**src/rtl/cpu_types.sv**
```systemverilog
// rtl/cpu_types.sv - shared fetch types: state encoding and prefetch queue entry
package cpu_types;

   localparam int CPU_XLEN = 32;

   typedef enum logic [1:0] {
      FS_BOOT,
      FS_RUN,
      FS_HALT
   } fetch_state_t;

   typedef struct packed {
      logic [31:0]          insn;
      logic [CPU_XLEN-1:0]  pc;
      logic                 err;
   } fetch_entry_t;

endpackage

```
**src/rtl/cpu_fetch_unit_fifo.sv**
```systemverilog
// rtl/cpu_fetch_unit_fifo.sv - synchronous FIFO with flush; pop and push allowed together when full
module sync_fifo #(
   parameter int WIDTH = 8,
   parameter int DEPTH = 4,
   localparam int AW = (DEPTH > 1) ? $clog2(DEPTH) : 1,
   localparam int CW = $clog2(DEPTH + 1)
) (
   input  logic             i_clk,
   input  logic             i_rst_n,
   input  logic             flush,
   input  logic             push,
   input  logic [WIDTH-1:0] push_data,
   input  logic             pop,
   output logic [WIDTH-1:0] pop_data,
   output logic             full,
   output logic             empty,
   output logic [CW-1:0]    count
);

   logic [WIDTH-1:0] mem [DEPTH];
   logic [AW-1:0]    wr_ptr;
   logic [AW-1:0]    rd_ptr;
   logic             do_push;
   logic             do_pop;

   function automatic logic [AW-1:0] ptr_inc(input logic [AW-1:0] p);
      return (p == AW'(DEPTH - 1)) ? '0 : p + AW'(1);
   endfunction

   assign empty   = (count == '0);
   assign full    = (count == CW'(DEPTH));
   assign do_pop  = pop & ~empty;
   // a pop frees the slot the same cycle, so a full queue still accepts a push
   assign do_push = push & (~full | do_pop);
   assign pop_data = mem[rd_ptr];

   always_ff @(posedge i_clk or negedge i_rst_n) begin
      if (!i_rst_n) begin
         wr_ptr <= '0;
         rd_ptr <= '0;
         count  <= '0;
      end else if (flush) begin
         wr_ptr <= '0;
         rd_ptr <= '0;
         count  <= '0;
      end else begin
         if (do_push) wr_ptr <= ptr_inc(wr_ptr);
         if (do_pop)  rd_ptr <= ptr_inc(rd_ptr);
         if (do_push && !do_pop)
            count <= count + CW'(1);
         else if (!do_push && do_pop)
            count <= count - CW'(1);
      end
   end

   always_ff @(posedge i_clk) begin
      if (do_push && !flush) mem[wr_ptr] <= push_data;
   end

   a_no_overflow : assert property (@(posedge i_clk) disable iff (!i_rst_n)
      !(push && full && !pop && !flush));

endmodule

```
**src/rtl/cpu_fetch_unit.sv**
```systemverilog
// rtl/cpu_fetch_unit.sv - pipelined instruction fetch front end with prefetch queue
module cpu_fetch_unit
   import cpu_types::*;
#(
   parameter int              XLEN            = CPU_XLEN,
   parameter int              DEPTH           = 4,
   parameter int              MAX_OUTSTANDING = 2,
   parameter logic [XLEN-1:0] RESET_PC        = '0
) (
   input  logic            i_clk,
   input  logic            i_rst_n,
   input  logic            i_halt,
   input  logic            i_redirect,
   input  logic [XLEN-1:0] i_redirect_pc,
   output logic            o_imem_req,
   output logic [XLEN-1:0] o_imem_addr,
   input  logic            i_imem_gnt,
   input  logic            i_imem_rvalid,
   input  logic [31:0]     i_imem_rdata,
   input  logic            i_imem_err,
   output logic            o_insn_valid,
   output logic [31:0]     o_insn,
   output logic [XLEN-1:0] o_insn_pc,
   output logic            o_insn_err,
   input  logic            i_insn_ready
);

   localparam int OW = $clog2(MAX_OUTSTANDING + 1);
   localparam int CW = $clog2(DEPTH + 1);
   localparam int SW = CW + 1;
   localparam int QW = $bits(fetch_entry_t);

   fetch_state_t    state;
   fetch_state_t    state_nxt;
   logic [XLEN-1:0] fetch_pc;
   logic [OW-1:0]   outstanding;
   logic [OW-1:0]   discard;
   logic [CW-1:0]   occupancy;
   logic [SW-1:0]   credit_used;
   logic            issue;
   logic            fire;
   logic            resp;
   logic            q_push;
   logic            q_pop;
   logic            q_full;
   logic            q_empty;
   logic            tag_full;
   logic            tag_empty;
   logic [XLEN-1:0] tag_pc;
   fetch_entry_t    q_in;
   fetch_entry_t    q_head;

   always_ff @(posedge i_clk or negedge i_rst_n) begin
      if (!i_rst_n) state <= FS_BOOT;
      else          state <= state_nxt;
   end

   always_comb begin
      state_nxt = state;
      case (state)
         FS_BOOT: state_nxt = i_halt ? FS_HALT : FS_RUN;
         FS_RUN:  if (i_halt)  state_nxt = FS_HALT;
         FS_HALT: if (!i_halt) state_nxt = FS_RUN;
         default: state_nxt = FS_BOOT;
      endcase
   end

   // credit counts both queued and in-flight words so a response always finds room
   assign credit_used = SW'(occupancy) + SW'(outstanding);

   always_comb begin
      issue = 1'b0;
      if (state == FS_RUN && !i_halt && !i_redirect && !tag_full && !q_full
          && credit_used < SW'(DEPTH))
         issue = 1'b1;
   end

   assign o_imem_req  = issue;
   assign o_imem_addr = fetch_pc;
   assign fire        = issue & i_imem_gnt;
   assign resp        = i_imem_rvalid & ~tag_empty;

   always_ff @(posedge i_clk or negedge i_rst_n) begin
      if (!i_rst_n)
         fetch_pc <= RESET_PC;
      else if (i_redirect)
         fetch_pc <= {i_redirect_pc[XLEN-1:2], 2'b00};
      else if (fire)
         fetch_pc <= fetch_pc + XLEN'(4);
   end

   // every fetch still in flight at a redirect belongs to the old stream
   always_ff @(posedge i_clk or negedge i_rst_n) begin
      if (!i_rst_n)
         discard <= '0;
      else if (i_redirect)
         discard <= outstanding - OW'(resp);
      else if (resp && discard != '0)
         discard <= discard - OW'(1);
   end

   assign q_push  = resp & (discard == '0) & ~i_redirect;
   assign q_pop   = ~q_empty & i_insn_ready & ~i_redirect;
   assign q_in.insn = i_imem_err ? 32'h0 : i_imem_rdata;
   assign q_in.pc   = tag_pc;
   assign q_in.err  = i_imem_err;

   sync_fifo #(
      .WIDTH (XLEN),
      .DEPTH (MAX_OUTSTANDING)
   ) u_tag_fifo (
      .i_clk     (i_clk),
      .i_rst_n   (i_rst_n),
      .flush     (1'b0),
      .push      (fire),
      .push_data (fetch_pc),
      .pop       (resp),
      .pop_data  (tag_pc),
      .full      (tag_full),
      .empty     (tag_empty),
      .count     (outstanding)
   );

   sync_fifo #(
      .WIDTH (QW),
      .DEPTH (DEPTH)
   ) u_prefetch_q (
      .i_clk     (i_clk),
      .i_rst_n   (i_rst_n),
      .flush     (i_redirect),
      .push      (q_push),
      .push_data (q_in),
      .pop       (q_pop),
      .pop_data  (q_head),
      .full      (q_full),
      .empty     (q_empty),
      .count     (occupancy)
   );

   assign o_insn_valid = ~q_empty;
   assign o_insn       = q_empty ? 32'h0 : q_head.insn;
   assign o_insn_pc    = q_empty ? '0    : q_head.pc;
   assign o_insn_err   = q_empty ? 1'b0  : q_head.err;

endmodule

```
**config.mk**
```make
export PLATFORM = asap7
export DESIGN_NAME = cpu_fetch_unit
export DESIGN_NICKNAME = d
export VERILOG_FILES = /design/src/rtl/cpu_types.sv /design/src/rtl/cpu_fetch_unit_fifo.sv /design/src/rtl/cpu_fetch_unit.sv
export SDC_FILE = /design/constraint.sdc
export NUM_CORES = 1
export LEC_CHECK = 0
export ABC_AREA = 1
export BUFFER_PORTS_ARGS = -buffer_cell BUFx3_ASAP7_75t_R
export CAP_MARGIN = 0
export CELL_PAD_IN_SITES_DETAIL_PLACEMENT = 1
export CELL_PAD_IN_SITES_GLOBAL_PLACEMENT = 2
export CORE_MARGIN = 1
export CORE_UTILIZATION = 43
export CORNER = TC
export DETAILED_ROUTE_END_ITERATION = 6
export GPL_ROUTABILITY_DRIVEN = 0
export HOLD_SLACK_MARGIN = 6.0
export PLACE_DENSITY = 0.95
export SYNTH_ARGS = -nofsm -noshare
export SYNTH_HDL_FRONTEND = slang
export SYNTH_HIERARCHICAL = 1
export SYNTH_MINIMUM_KEEP_SIZE = 0
export SYNTH_SLANG_ARGS = --single-unit
```
**constraint.sdc**
```tcl
# times in ps, capacitances in fF
create_clock -name i_clk -period 1140 [get_ports i_clk]
set_clock_uncertainty 5 [all_clocks]
set_input_delay 285 -clock i_clk [delete_from_list [all_inputs] [get_ports i_clk]]
set_output_delay 285 -clock i_clk [all_outputs]
set_load 2 [all_outputs]
```
# [Yosys cells after proc, flatten, opt, wreduce, memory -nomap -nowiden]
# Memory sizes are Yosys's and may differ from the RTL's.
# Index checks and enable logic that the tools add are counted.
[word_totals] ff_bits=47 ram_bits=324 inputBits=72 output_inout_bits=99 word_cells=110 mem_count=2
[memory_table] memory="u_prefetch_q.mem" depth=4 width=65 rd=1 rd_clocked_by_memory_dff=0 write_ports=1 line_no="cpu_fetch_unit_fifo.sv:20" source="logic [WIDTH-1:0] mem [DEPTH];"
[memory_table] memory="u_tag_fifo.mem" depth=2 width=32 rd=1 rd_clocked_by_memory_dff=0 write_ports=1 line_no="cpu_fetch_unit_fifo.sv:20"
[op_classes] addsub=12 n_lt_le_gt_ge=1 eq_ne=8 mux=30 bitwise=17 reduce_logical=31
[op_table] operator="$mux W32" count=5
[op_table] operator="$add A32 B3 Y32 const B" count=1
[op_table] operator="$mux W2" count=13
[op_table] operator="$reduce_bool A2 Y1" count=6
[op_table] operator="$logic_and A1 B1 Y1" count=11
[op_table] operator="$and A1 B1 Y1" count=10
[op_table] operator="$mux W3" count=3
[op_table] operator="$eq A2 B2 Y1 const B" count=4
[op_table] operator="$logic_not A1 Y1" count=8
[op_table] operator="$mux W1" count=8
[op_table] operator="$add A2 B1 Y2 const B" count=3
[op_table] operator="$logic_not A2 Y1" count=3
[op_table] operator="$pmux W2 S3" count=1
[op_table] operator="$not A1 Y1" count=5
[op_table] operator="$add A3 B2 Y4" count=1
[op_table] operator="$lt A4 B3 Y1 const B" count=1
[op_table] operator="$ne A2 B2 Y1 const B" count=2
[op_table] operator="$sub A2 B1 Y2 const B" count=2
[op_table] operator="$add A3 B1 Y3 const B" count=1
[op_table] operator="$eq A3 B3 Y1 const B" count=1
[op_table] operator="$logic_not A3 Y1" count=1
[op_table] operator="$reduce_bool A3 Y1" count=1
[op_table] operator="$sub A3 B1 Y3 const B" count=1
[op_table] operator="$add A1 B1 Y1 const B" count=2
[op_table] operator="other kinds (4)" count=5

# [Logic depth before layout (Yosys ltp)]
# Gate-level depths: netlist of the first run.
[logic_depth] word_depth=13 ltp_mapped=16

# [By module]
# The synthesis of the first run kept the hierarchy.
[by_module_without_submodules] module="sync_fifo at u_prefetch_q" n_inst=1 cells_per_inst=1650 area_each_um2=206.992 seq_area_each_um2=78.470
[by_module_without_submodules] module="cpu_fetch_unit" n_inst=1 cells_per_inst=504 area_each_um2=55.871 seq_area_each_um2=12.889
[by_module_without_submodules] module="sync_fifo at u_tag_fifo" n_inst=1 cells_per_inst=318 area_each_um2=44.148 seq_area_each_um2=20.179

# [Worst setup path after synthesis of the first run]
# Ideal clock, no wire load.
[synth_path] path_kind="input port to output port" startpoint="input port i_redirect" endpoint="output port o_imem_req" t_arrival_ps=352.1 setup_slack_ps=497.9 cell_stages=4 path_buffers=1 path_cell_list="BUFx6f > NOR2x2 > NAND3x1 > NOR2x2"
[synth_via] elab_chain_cells=6
[synth_lines] item="start: declaration" line_no="cpu_fetch_unit.sv:13" source="input logic i_redirect,"
[synth_lines] item="$logic_not A1 Y1" line_no="cpu_fetch_unit.sv:73" source="if (state == FS_RUN && !i_halt && !i_redirect && !tag_full && !q_full"
[synth_lines] item="$logic_and A1 B1 Y1 (3 in a row)" line_no="cpu_fetch_unit.sv:73"
[synth_lines] item="$logic_and A1 B1 Y1" line_no="cpu_fetch_unit.sv:74" source="&& credit_used < SW'(DEPTH))"
[synth_lines] item="$mux W1" line_no="cpu_fetch_unit.sv:73"
[synth_lines] item="end: declaration" line_no="cpu_fetch_unit.sv:15" source="output logic o_imem_req,"
# No other way between the ends.

# [Worst setup path after layout of the first run]
[layout_path] startpoint="input port i_redirect" endpoint="memory u_tag_fifo/mem[0][16] (netlist bit)"
[layout_via] elab_chain_cells=10
[layout_lines] item="$logic_not A1 Y1" line_no="cpu_fetch_unit.sv:73"
[layout_lines] item="$logic_and A1 B1 Y1 (3 in a row)" line_no="cpu_fetch_unit.sv:73"
[layout_lines] item="$logic_and A1 B1 Y1" line_no="cpu_fetch_unit.sv:74"
[layout_lines] item="$mux W1" line_no="cpu_fetch_unit.sv:73"
[layout_lines] item="$and A1 B1 Y1" line_no="cpu_fetch_unit.sv:80" source="assign fire = issue & i_imem_gnt;"
[layout_lines] item="$and A1 B1 Y1" line_no="cpu_fetch_unit_fifo.sv:34" source="assign do_push = push & (~full | do_pop);"
[layout_lines] item="$mux W1" line_no="cpu_fetch_unit_fifo.sv:57" source="if (do_push && !flush) mem[wr_ptr] <= push_data;"
[layout_lines] item="$mux W1 (implied by the code)" line_no="cpu_fetch_unit_fifo.sv:57"
[layout_lines] item="end: declaration" line_no="cpu_fetch_unit_fifo.sv:20"
# No other way between the ends.

==> results of run 1 <==
-- worst max path at each step --
stage | to | cells past startpoint | slack, ps | start
after floorplan | o_imem_req | 4 | 498 | i_redirect
after global placement | u_tag_fifo/mem[0][26] | 11 | 276 | i_redirect
after detailed placement | u_tag_fifo/mem[0][24] | 11 | 265 | i_redirect
after CTS | o_insn_pc[8] | 7 | 351 | u_prefetch_q/rd_ptr[0]
after global routing | o_insn_pc[7] | 7 | 334 | u_prefetch_q/rd_ptr[0]
final | u_tag_fifo/mem[0][16] | 11 | 350 | i_redirect
-- area by class of cell --
class / instances / area, um^2
clock buffer: 33 / 8.19
clock inverter: 7 / 1.33
fill: 4615 / 378
inverter: 258 / 11.6
multi-input combinational: 1660 / 169
sequential: 369 / 112
tap: 246 / 7.17
tie: 54 / 2.36
timing repair buffer: 185 / 16.9
-- routing by layer --
metal | track usage | vias up | part of all wire
M1 | - | 7964 | -
M2 | 0.234 | 11408 | 0.42
M3 | 0.205 | 731 | 0.50
M4 | 0.0151 | 100 | 0.061
M5 | 0.0115 | 0 | 0.015
M6 | 0 | 0 | 0
M7 | 0 | - | 0
-- cell usage after synthesis (2+ instances only) --
library cell,number,area (um^2)
AND2x2,162,14.2
AND3x1,7,0.612
AND4x1,3,0.306
AO21x1,331,29.0
AOI21x1,197,23.0
BUFx2,137,9.99
BUFx3,23,2.01
BUFx6f,18,2.62
DFFASRHQNx1,45,17.1
DFFHQNx1,324,94.5
INVx1,253,11.1
INVx4,2,0.175
NAND2x1,270,23.6
NAND2x2,7,1.02
NAND3x1,21,3.37
NAND3x2,2,0.583
NOR2x1,316,27.6
NOR2x2,8,1.17
NOR3x1,133,21.3
OA21x2,99,10.1
OAI21x1,80,9.33
OR2x2,2,0.175
OR3x1,3,0.262
TIEHIx1,3,0.131
XOR2x2,17,2.73
-- worst register-to-register path: stages (launching register included) --
cell and delay [ps]:
DFFASRHQNx1 87, INVx1 50, NOR2x1 32, NOR2x1 17
NOR2x1 20, NAND3x2 63, INVx4 60, INVx1 41
AOI21x1 36, NAND2x1 68, BUFx3 91, OA21x2 75
-- power by group through the flow --
stage | combinational [mW] | clock [mW] | sequential [mW]
finish | 0.523 | 0.296 | 0.557
global route | 0.550 | 0.310 | 0.561
CTS | 0.527 | 0.298 | 0.558
detailed placement | 0.525 | 0 | 0.571
global placement | 0.517 | 0 | 0.568
floorplan | 0.422 | 0 | 0.562
-- through the flow --
| step | hold WS, ps | total power, mW | util | area, um^2 | worst slack [ps] |
|---|---|---|---|---|---|
| floorplan | 57.8 | 0.983 | - | 309 | 498 |
| global placement | 59.1 | 1.08 | 0.451 | 318 | 276 |
| detailed placement | 59.3 | 1.10 | 0.451 | 318 | 265 |
| CTS | 59.5 | 1.38 | 0.464 | 328 | 351 |
| global route | 61.1 | 1.42 | 0.464 | 328 | 334 |
| finish | 59.3 | 1.38 | 0.464 | 328 | 350 |
-- logic make-up (layout without fill, tap and decap cells) --
family,Yosys count,count (layout),synth area share
AO/OA/AOI/OAI,707,707,0.232
flip-flops,369,369,0.363
XOR/XNOR,18,18,0.00940
AND/OR/NAND/NOR,934,934,0.307
buffers and inverters,439,483,0.0866
other,4,54,0.000570
adder cells (fa/ha/maj),1,1,0.000665
-- sequential cells by signal, indices dropped and copies added, names as in the netlist --
name and cells:
state 2, u_tag_fifo/wr_ptr 1, u_prefetch_q/count 3, discard 2
u_tag_fifo/mem 64, u_tag_fifo/count 2, u_prefetch_q/rd_ptr 2, u_tag_fifo/rd_ptr 1
o_imem_addr 30, u_prefetch_q/wr_ptr 2, u_prefetch_q/mem 260
==> impl_metrics.toml, run 1 <==
[timing]
period_share = 0.693
worst_slew_pin_slew_ps = 298
slew_viol_final = 0
period_needed_ps = 790
fin_tns_setup_ps = 0
hold_violations = 0
setup_violations = 0
maxSlewHeadroom = 0.0694
fmax_ghz = 1.27
grt_setup_unrepaired = "false"

[route]
antenna_left = 0
remaining_drc_errors = 0
via_per_inst = 7.18
wirelength_mm = 6.67
drt_iter0_drc = 349
wl_m4_um = 408
drt-m2-wl_mm = 2.84
dr.pass1.iters = 3
route.m3.wl_mm = 3.32
vias = 20203
routedWlPerCell_um = 2.37

[cts]
cts_tree = "done"
postCtsSetupBuffers = 0
cts_buffers = 22
clk_latency_ps = 94
post_cts_resized = 0
cts_hold_buf = 0
clk_pin_slew_ps = 16
cts-root-buf = "BUFx8"
cts.sinks = 369
clk_path_buf_depth = 3
h-tree-depth = 1

[pwr]
ir_drop_v = 0.00176
power_density_nw_per_um2 = 4200
p_sw_uw = 454
p_seq_frac = 0.405
p_leak_nw = 281
p_comb_frac = 0.380
pwr-share-clk = 0.215
internal_power_uw = 921
swShare = 0.330

[floorplanning]
pin_count = 171
die_w_um = 28.7
start_util = 0.435
rows = 98
die_area_um2 = 825
core_area_um2 = 706
die_y_um = 28.7

[logic_synthesis]
async_reset_ff_frac = 0.122
syn_area_um2 = 307
synth_seq_cells = 369
syn_inst = 2472
ys_seq_area_frac = 0.363
synth_area_per_cell_um2 = 0.124
yosysUniqueCellTypes = 34
ys.flop_type = "DFFHQNx1"
yosys_warnings = 34

[cells_and_area]
final_cell_mix = "AO21x1, DFFHQNx1, NOR2x1, NAND2x1, INVx1"
layout.nets = 2623
area_growth_pct = 6.79
finalNonFillerCells = 2812
final_common_cell = "AO21x1"
layout-drive-gt1-share = 0.208
antenna_cells = 0

[critical_path]
ff2ff_path_depth = 11
path_cells = "BUFx3, INVx4, NAND2x2, NOR2x2, NAND3x2, INVx4, INVx1, AOI21x1, NAND2x1, BUFx3, OA21x2"
crit_family = "buffers and inverters"
cp_max_fo = 54
cp-start-kind = "input pin"
reg2reg_to = "u_tag_fifo/mem[0][16]"
rr_startpoint = "u_tag_fifo/count[1]"
worstPathRequired_ps = 1210
r2r_slack_ps = 477
cp_slowest_cell = "BUFx3"
critPathCaptureType = "flip-flop"
path_buf_inv = 5
criticalPathCategory = "in2reg"
slowest_delay_ps = 91
cp.arrival_ps = 861

[grt]
grtUsageTotal = 0.0962
grt_max_degree = 132
grt_pass1_wl_mm = 10.5
grt-ovfl-total = 0
grt_pass1_vias = 20387

[hold_path]
min-delay-start = "u_tag_fifo/mem[0][25]"
min_to = "u_tag_fifo/mem[0][25]"
holdPathStages = 2
hp-class = "reg2reg"

[placement]
dp_cells = 2772
port_buffers = 166
dp_hpwl_mm = 4.16

[outcome]
status = "completed"

[job]
maxCapViolations = 0
Power figures use the tool's default switching activity.
==> run 2: changes to the inputs <==
--- a/config.mk
+++ b/config.mk
@@ -11,12 +11,12 @@
 export CELL_PAD_IN_SITES_DETAIL_PLACEMENT = 1
 export CELL_PAD_IN_SITES_GLOBAL_PLACEMENT = 2
 export CORE_MARGIN = 1
-export CORE_UTILIZATION = 43
+export CORE_UTILIZATION = 40
 export CORNER = TC
 export DETAILED_ROUTE_END_ITERATION = 6
 export GPL_ROUTABILITY_DRIVEN = 0
 export HOLD_SLACK_MARGIN = 6.0
-export PLACE_DENSITY = 0.95
+export PLACE_DENSITY = 0.94
 export SYNTH_ARGS = -nofsm -noshare
 export SYNTH_HDL_FRONTEND = slang
 export SYNTH_HIERARCHICAL = 1
==> constraint.sdc (replaced) <==
# times in ps, capacitances in fF
create_clock -name i_clk -period 730 [get_ports i_clk]
set_clock_uncertainty 5 [all_clocks]
set_input_delay 182.5 -clock i_clk [delete_from_list [all_inputs] [get_ports i_clk]]
set_output_delay 182.5 -clock i_clk [all_outputs]
set_load 2 [all_outputs]
==> impl_metrics.toml, run 2 (same netlist as run 1, synthesis figures left out) <==
[pwr]
p_leak_nw = 288
totalPowerFinal_mw = 2.19
ir_drop_v = 0.00232
power_density_nw_per_um2 = 6600

[grt]
grt_pass1_vias = 20304
grtUsageTotal = 0.0902
grt_pass1_wl_mm = 10.6
grt_max_degree = 112
grt-ovfl-total = 0

[timing]
maxSlewHeadroom = 0.0241
grt_setup_unrepaired = "false"
hold_violations = 0
period_share = 0.845
setup_violations = 0
period_needed_ps = 617
fin_tns_setup_ps = 0
fmax_ghz = 1.62
worst_slew_pin_slew_ps = 312
slew_viol_final = 0

[cells_and_area]
final_cell_mix = "AO21x1, DFFHQNx1, NOR2x1, NAND2x1, INVx1"
layout.nets = 2642
largest_register = "u_prefetch_q/mem"
largest_reg_flops = 260
fillers = 4724
layout-drive-gt1-share = 0.213
area_growth_pct = 7.85
antenna_cells = 0
final_common_cell = "AO21x1"

[hold_path]
min_to = "u_tag_fifo/mem[0][24]"
hp-class = "reg2reg"
holdPathStages = 2
min-delay-start = "u_tag_fifo/mem[0][24]"

[placement]
port_buffers = 166
dp_hpwl_mm = 4.27

[critical_path]
r2r_slack_ps = 204
worstPathRequired_ps = 543
critPathCaptureType = "primary output"
crit_family = "buffers and inverters"
path_buf_inv = 3
cp.arrival_ps = 430
slowest_delay_ps = 94
cp-start-kind = "flip-flop"
ff2ff_path_depth = 12
reg2reg_to = "u_tag_fifo/mem[0][25]"
cp_slowest_cell = "DFFASRHQNx1"
path_cells = "NAND2x2, NOR2x1, INVx2, BUFx6f, AND2x2, BUFx3"
rr_startpoint = "u_tag_fifo/count[1]"
cp_max_fo = 39
criticalPathCategory = "reg2out"

[route]
routedWlPerCell_um = 2.35
drt_iter0_drc = 329
remaining_drc_errors = 0
dr.pass1.iters = 6
vias = 20241
via_per_inst = 7.13
wirelength_mm = 6.67
antenna_left = 0

[floorplanning]
core_area_um2 = 761
pin_count = 171
die_area_um2 = 882
rows = 102
start_util = 0.403
die_w_um = 29.7
die_y_um = 29.7

[cts]
postCtsSetupBuffers = 0
clk_path_buf_depth = 3
post_cts_resized = 0
cts_tree = "done"
h-tree-depth = 1
cts.sinks = 369
cts-root-buf = "BUFx8"
cts_hold_buf = 0
clk_pin_slew_ps = 17
clk_latency_ps = 95
cts_buffers = 22

[outcome]
status = "completed"

[job]
maxCapViolations = 0
==> run 2: cell types whose count changed in the layout (fill, tap and decap cells not counted), moves of 2 or more <==
cell / before / now
BUFx3: 177 / 186
INVx3: 4 / 2
BUFx24: 0 / 3
BUFx6f: 3 / 13
CKINVDCx8: 2 / 0
BUFx2: 4 / 2
==> run 2: worst max-delay path by stage <==
stage / startpoint / end / slack [ps] / depth (start not counted)
final: u_prefetch_q/count[0] / o_insn_pc[5] / 113 / 6
after global routing: u_prefetch_q/count[0] / o_insn_pc[4] / 93 / 6
after CTS: u_prefetch_q/count[0] / o_insn_pc[4] / 105 / 6
after detailed placement: i_redirect / u_tag_fifo/mem[0][22] / 164 / 12
after global placement: i_redirect / u_tag_fifo/mem[0][25] / 164 / 12
after floorplan: i_redirect / u_prefetch_q/count[2] / 214 / 12
==> run 2: through the flow <==
step / cell area, um^2 / hold slack, ps / cells / util / setup WS, ps
after detailed placement: 321 / 59.2 / 2801 / 0.421 / 164
after global placement: 321 / 59.1 / 2801 / 0.421 / 164
final: 331 / 59.4 / 2840 / 0.435 / 113
after floorplan: 309 / 57.8 / 2522 / - / 214
after CTS: 331 / 59.6 / 2840 / 0.435 / 105
after global routing: 331 / 61.5 / 2840 / 0.435 / 93.4
==> run 2: layout make-up <==
class	instances	area [um^2]	share of cell area
Sequential cell	369	112	0.337
Inverter	258	11.6	0.0351
Tie cell	54	2.36	0.00713
Clock buffer	35	9.62	0.0291
Clock inverter	4	0.612	0.00185
Multi-Input combinational cell	1660	169	0.510
Timing Repair Buffer	204	19.2	0.0579
Tap cell	256	7.46	0.0225
==> run 2: worst reg2reg max path, delay by kind of cell (launching register included) <==
family / cells / stage delay (ps)
AO/OA/AOI/OAI: 2 / 68
buffers and inverters: 4 / 162
flip-flops: 1 / 85
AND/OR/NAND/NOR: 6 / 187
==> run 2: per-layer routing <==
layer  vias up  track usage  routed length [um]  share of wire
M7           -            0                   0              0
M6           0            0                   0              0
M5           0       0.0107                  98          0.015
M4          99       0.0146                 422          0.063
M3         754        0.192                3310           0.50
M2       11387        0.218                2830           0.42
M1        8001            -                   -              -
==> run 2: where the power goes <==
| part | total [mW] | internal (mW) | switching, mW |
|---|---|---|---|
| Clock | 0.502 | 0.281 | 0.221 |
| Sequential | 0.870 | 0.795 | 0.0756 |
| Combinational | 0.814 | 0.406 | 0.408 |
| Total | 2.19 | 1.48 | 0.704 |
==> run 3: changes to the inputs <==
--- a/config.mk
+++ b/config.mk
@@ -5,7 +5,7 @@
 export SDC_FILE = /design/constraint.sdc
 export NUM_CORES = 1
 export LEC_CHECK = 0
-export ABC_AREA = 1
+export ABC_AREA = 0
 export BUFFER_PORTS_ARGS = -buffer_cell BUFx3_ASAP7_75t_R
 export CAP_MARGIN = 0
 export CELL_PAD_IN_SITES_DETAIL_PLACEMENT = 1
@@ -16,7 +16,7 @@
 export DETAILED_ROUTE_END_ITERATION = 6
 export GPL_ROUTABILITY_DRIVEN = 0
 export HOLD_SLACK_MARGIN = 6.0
-export PLACE_DENSITY = 0.94
+export PLACE_DENSITY = 0.95
 export SYNTH_ARGS = -nofsm -noshare
 export SYNTH_HDL_FRONTEND = slang
 export SYNTH_HIERARCHICAL = 1
==> constraint.sdc (replaced) <==
# times in ps, capacitances in fF
create_clock -name i_clk -period 610 [get_ports i_clk]
set_clock_uncertainty 5 [all_clocks]
set_input_delay 152.5 -clock i_clk [delete_from_list [all_inputs] [get_ports i_clk]]
set_output_delay 152.5 -clock i_clk [all_outputs]
set_load 2 [all_outputs]
==> impl_metrics.toml, run 3 <==
[outcome]
status = "completed"

[logic_synthesis]
synth_seq_cells = 369
synth.area.top_cells = "DFFHQNx1, AO21x2, OA21x2, DFFASRHQNx1, NAND2x1"
netlist.area_leader.share = 0.343
syn_area_um2 = 276
synth_most_common_cell = "DFFHQNx1"
synth_area_per_cell_um2 = 0.124
yosysUniqueCellTypes = 49
synth_common_cells = "DFFHQNx1, INVx1, AO21x2, NAND2x1, OA21x2"
syn_inst = 2228
yosys_warnings = 34
ys.flop_type = "DFFHQNx1"
yosysTopAreaCell = "DFFHQNx1"
async_reset_ff_frac = 0.122
ys_seq_area_frac = 0.404

[cts]
postCtsSetupBuffers = 0
cts_tree = "done"
clk_path_buf_depth = 3
clk_latency_ps = 93
clk_pin_slew_ps = 17
cts_buffers = 22
h-tree-depth = 1
cts-root-buf = "BUFx8"
cts.sinks = 369

[floorplanning]
core_area_um2 = 679
die_area_um2 = 799
start_util = 0.406
die_w_um = 28.3
die_y_um = 28.3
pin_count = 171
rows = 96

[timing]
maxSlewHeadroom = 0.239
hold_violations = 0
fmax_ghz = 1.67
period_needed_ps = 599
grt_setup_unrepaired = "false"
worst_slew_pin_slew_ps = 244
slew_viol_final = 0
fin_tns_setup_ps = 0
setup_ws_ps = 10.7
setup_violations = 0
period_share = 0.983

[cells_and_area]
largest_register = "u_prefetch_q/mem"
layout.nets = 2387
antenna_cells = 0
area_growth_pct = 7.26
fillers = 4292
layout-drive-gt1-share = 0.351
final_common_cell = "DFFHQNx1"
final_cell_mix = "DFFHQNx1, INVx1, AO21x2, BUFx3"
largest_reg_flops = 260

[job]
maxCapViolations = 0

[hold_path]
hp-class = "reg2reg"
holdPathStages = 2
min-delay-start = "u_prefetch_q/mem[1][0]"
min_to = "u_prefetch_q/mem[1][0]"

[route]
wirelength_mm = 6.24
vias = 18984
dr.pass1.iters = 4
routedWlPerCell_um = 2.43
antenna_left = 0
via_per_inst = 7.38
drt_iter0_drc = 442
remaining_drc_errors = 0

[critical_path]
worstPathRequired_ps = 453
criticalPathCategory = "reg2out"
cp-start-kind = "flip-flop"
critPathCaptureType = "primary output"
reg2reg_to = "u_tag_fifo/mem[0][5]"
path_common_cell = "BUFx24"
cp.arrival_ps = 442
cp_max_fo = 112
cp_slowest_cell = "DFFASRHQNx1"
ff2ff_path_depth = 9
rr_startpoint = "u_prefetch_q/count[1]"
r2r_slack_ps = 95
slowest_delay_ps = 75
path_cells = "BUFx24, BUFx24, NAND2x1, OA211x2, AO21x1, AND2x2, BUFx3"

[grt]
grt-ovfl-total = 0
grt_pass1_vias = 18652
grt_max_degree = 189
grt_pass1_wl_mm = 9.62
grtUsageTotal = 0.0914

[pwr]
p_leak_nw = 297
power_density_nw_per_um2 = 5340
ir_drop_v = 0.00251

[placement]
place_ws_ps = 85.7
dp_hpwl_mm = 3.91
port_buffers = 166
-- run 3: per-layer routing --
metal  routed length [um]  share of wire  track usage
M2                   2520           0.40        0.216
M3                   3140           0.50        0.196
M4                    443          0.071       0.0174
M5                    141          0.023       0.0128
M6                      0              0            0
M7                      0              0            0
-- run 3: cell families (layout without fill, tap and decap cells) --
family / after synthesis / after routing / synth area share
AO/OA/AOI/OAI: 730 / 730 / 0.277
AND/OR/NAND/NOR: 608 / 608 / 0.198
other: 4 / 54 / 0.000634
buffers and inverters: 505 / 557 / 0.112
XOR/XNOR: 11 / 11 / 0.00645
adder cells (fa/ha/maj): 1 / 1 / 0.000740
flip-flops: 369 / 369 / 0.404
-- run 3: critical path: cells and delay by family, from the launching register on --
| kind | cells | cell delay (ps) |
|---|---|---|
| AO/OA/AOI/OAI | 2 | 51 |
| flip-flops | 1 | 75 |
| AND/OR/NAND/NOR | 2 | 60 |
| buffers and inverters | 3 | 110 |
-- run 3: cell type report --
type                            instances  area, um^2  share of cell area
Multi-Input combinational cell       1350         133               0.450
Sequential cell                       369         112               0.377
Timing Repair Buffer                  192        18.1              0.0613
Inverter                              325        14.3              0.0484
Clock buffer                           33        8.43              0.0285
Tap cell                              241        7.03              0.0238
Tie cell                               54        2.36             0.00798
Clock inverter                          7       0.846             0.00286
-- run 3: what timing repair did --
item	CTS	global route
setup endpoints to repair	0	4
resized for setup	0	1
hold buffers	0	0
-- run 3: how the worst max path moves through the flow --
stage                                start                 endpoint  slack (ps)  cells past startpoint
floorplan                       i_redirect    u_prefetch_q/count[1]          96                     12
global placement             i_imem_rvalid  u_prefetch_q/mem[1][21]          93                      8
detailed placement           i_imem_rvalid  u_prefetch_q/mem[1][35]          86                      8
CTS                  u_prefetch_q/count[1]               o_imem_req          42                      6
global route        u_prefetch_q/rd_ptr[0]                o_insn[6]          25                      7
finish              u_prefetch_q/rd_ptr[0]            o_insn_pc[26]          11                      7
-- run 3: where the power goes --
part           switching [mW]  total, mW  internal [mW]
combinational           0.103      0.224          0.121
clock                   0.265      0.559          0.293
sequential             0.0361      0.798          0.762
-- run 3: metrics by stage --
stage | instances | power [mW] | hold WS [ps] | area [um^2] | utilization
floorplan | 2278 | 0.999 | 58.3 | 278 | -
global placement | 2530 | 1.04 | 59.7 | 286 | 0.421
detailed placement | 2530 | 1.05 | 60.1 | 286 | 0.421
CTS | 2570 | 1.59 | 60.7 | 295 | 0.435
global route | 2571 | 1.62 | 61.5 | 296 | 0.436
finish | 2571 | 1.58 | 60.3 | 296 | 0.436
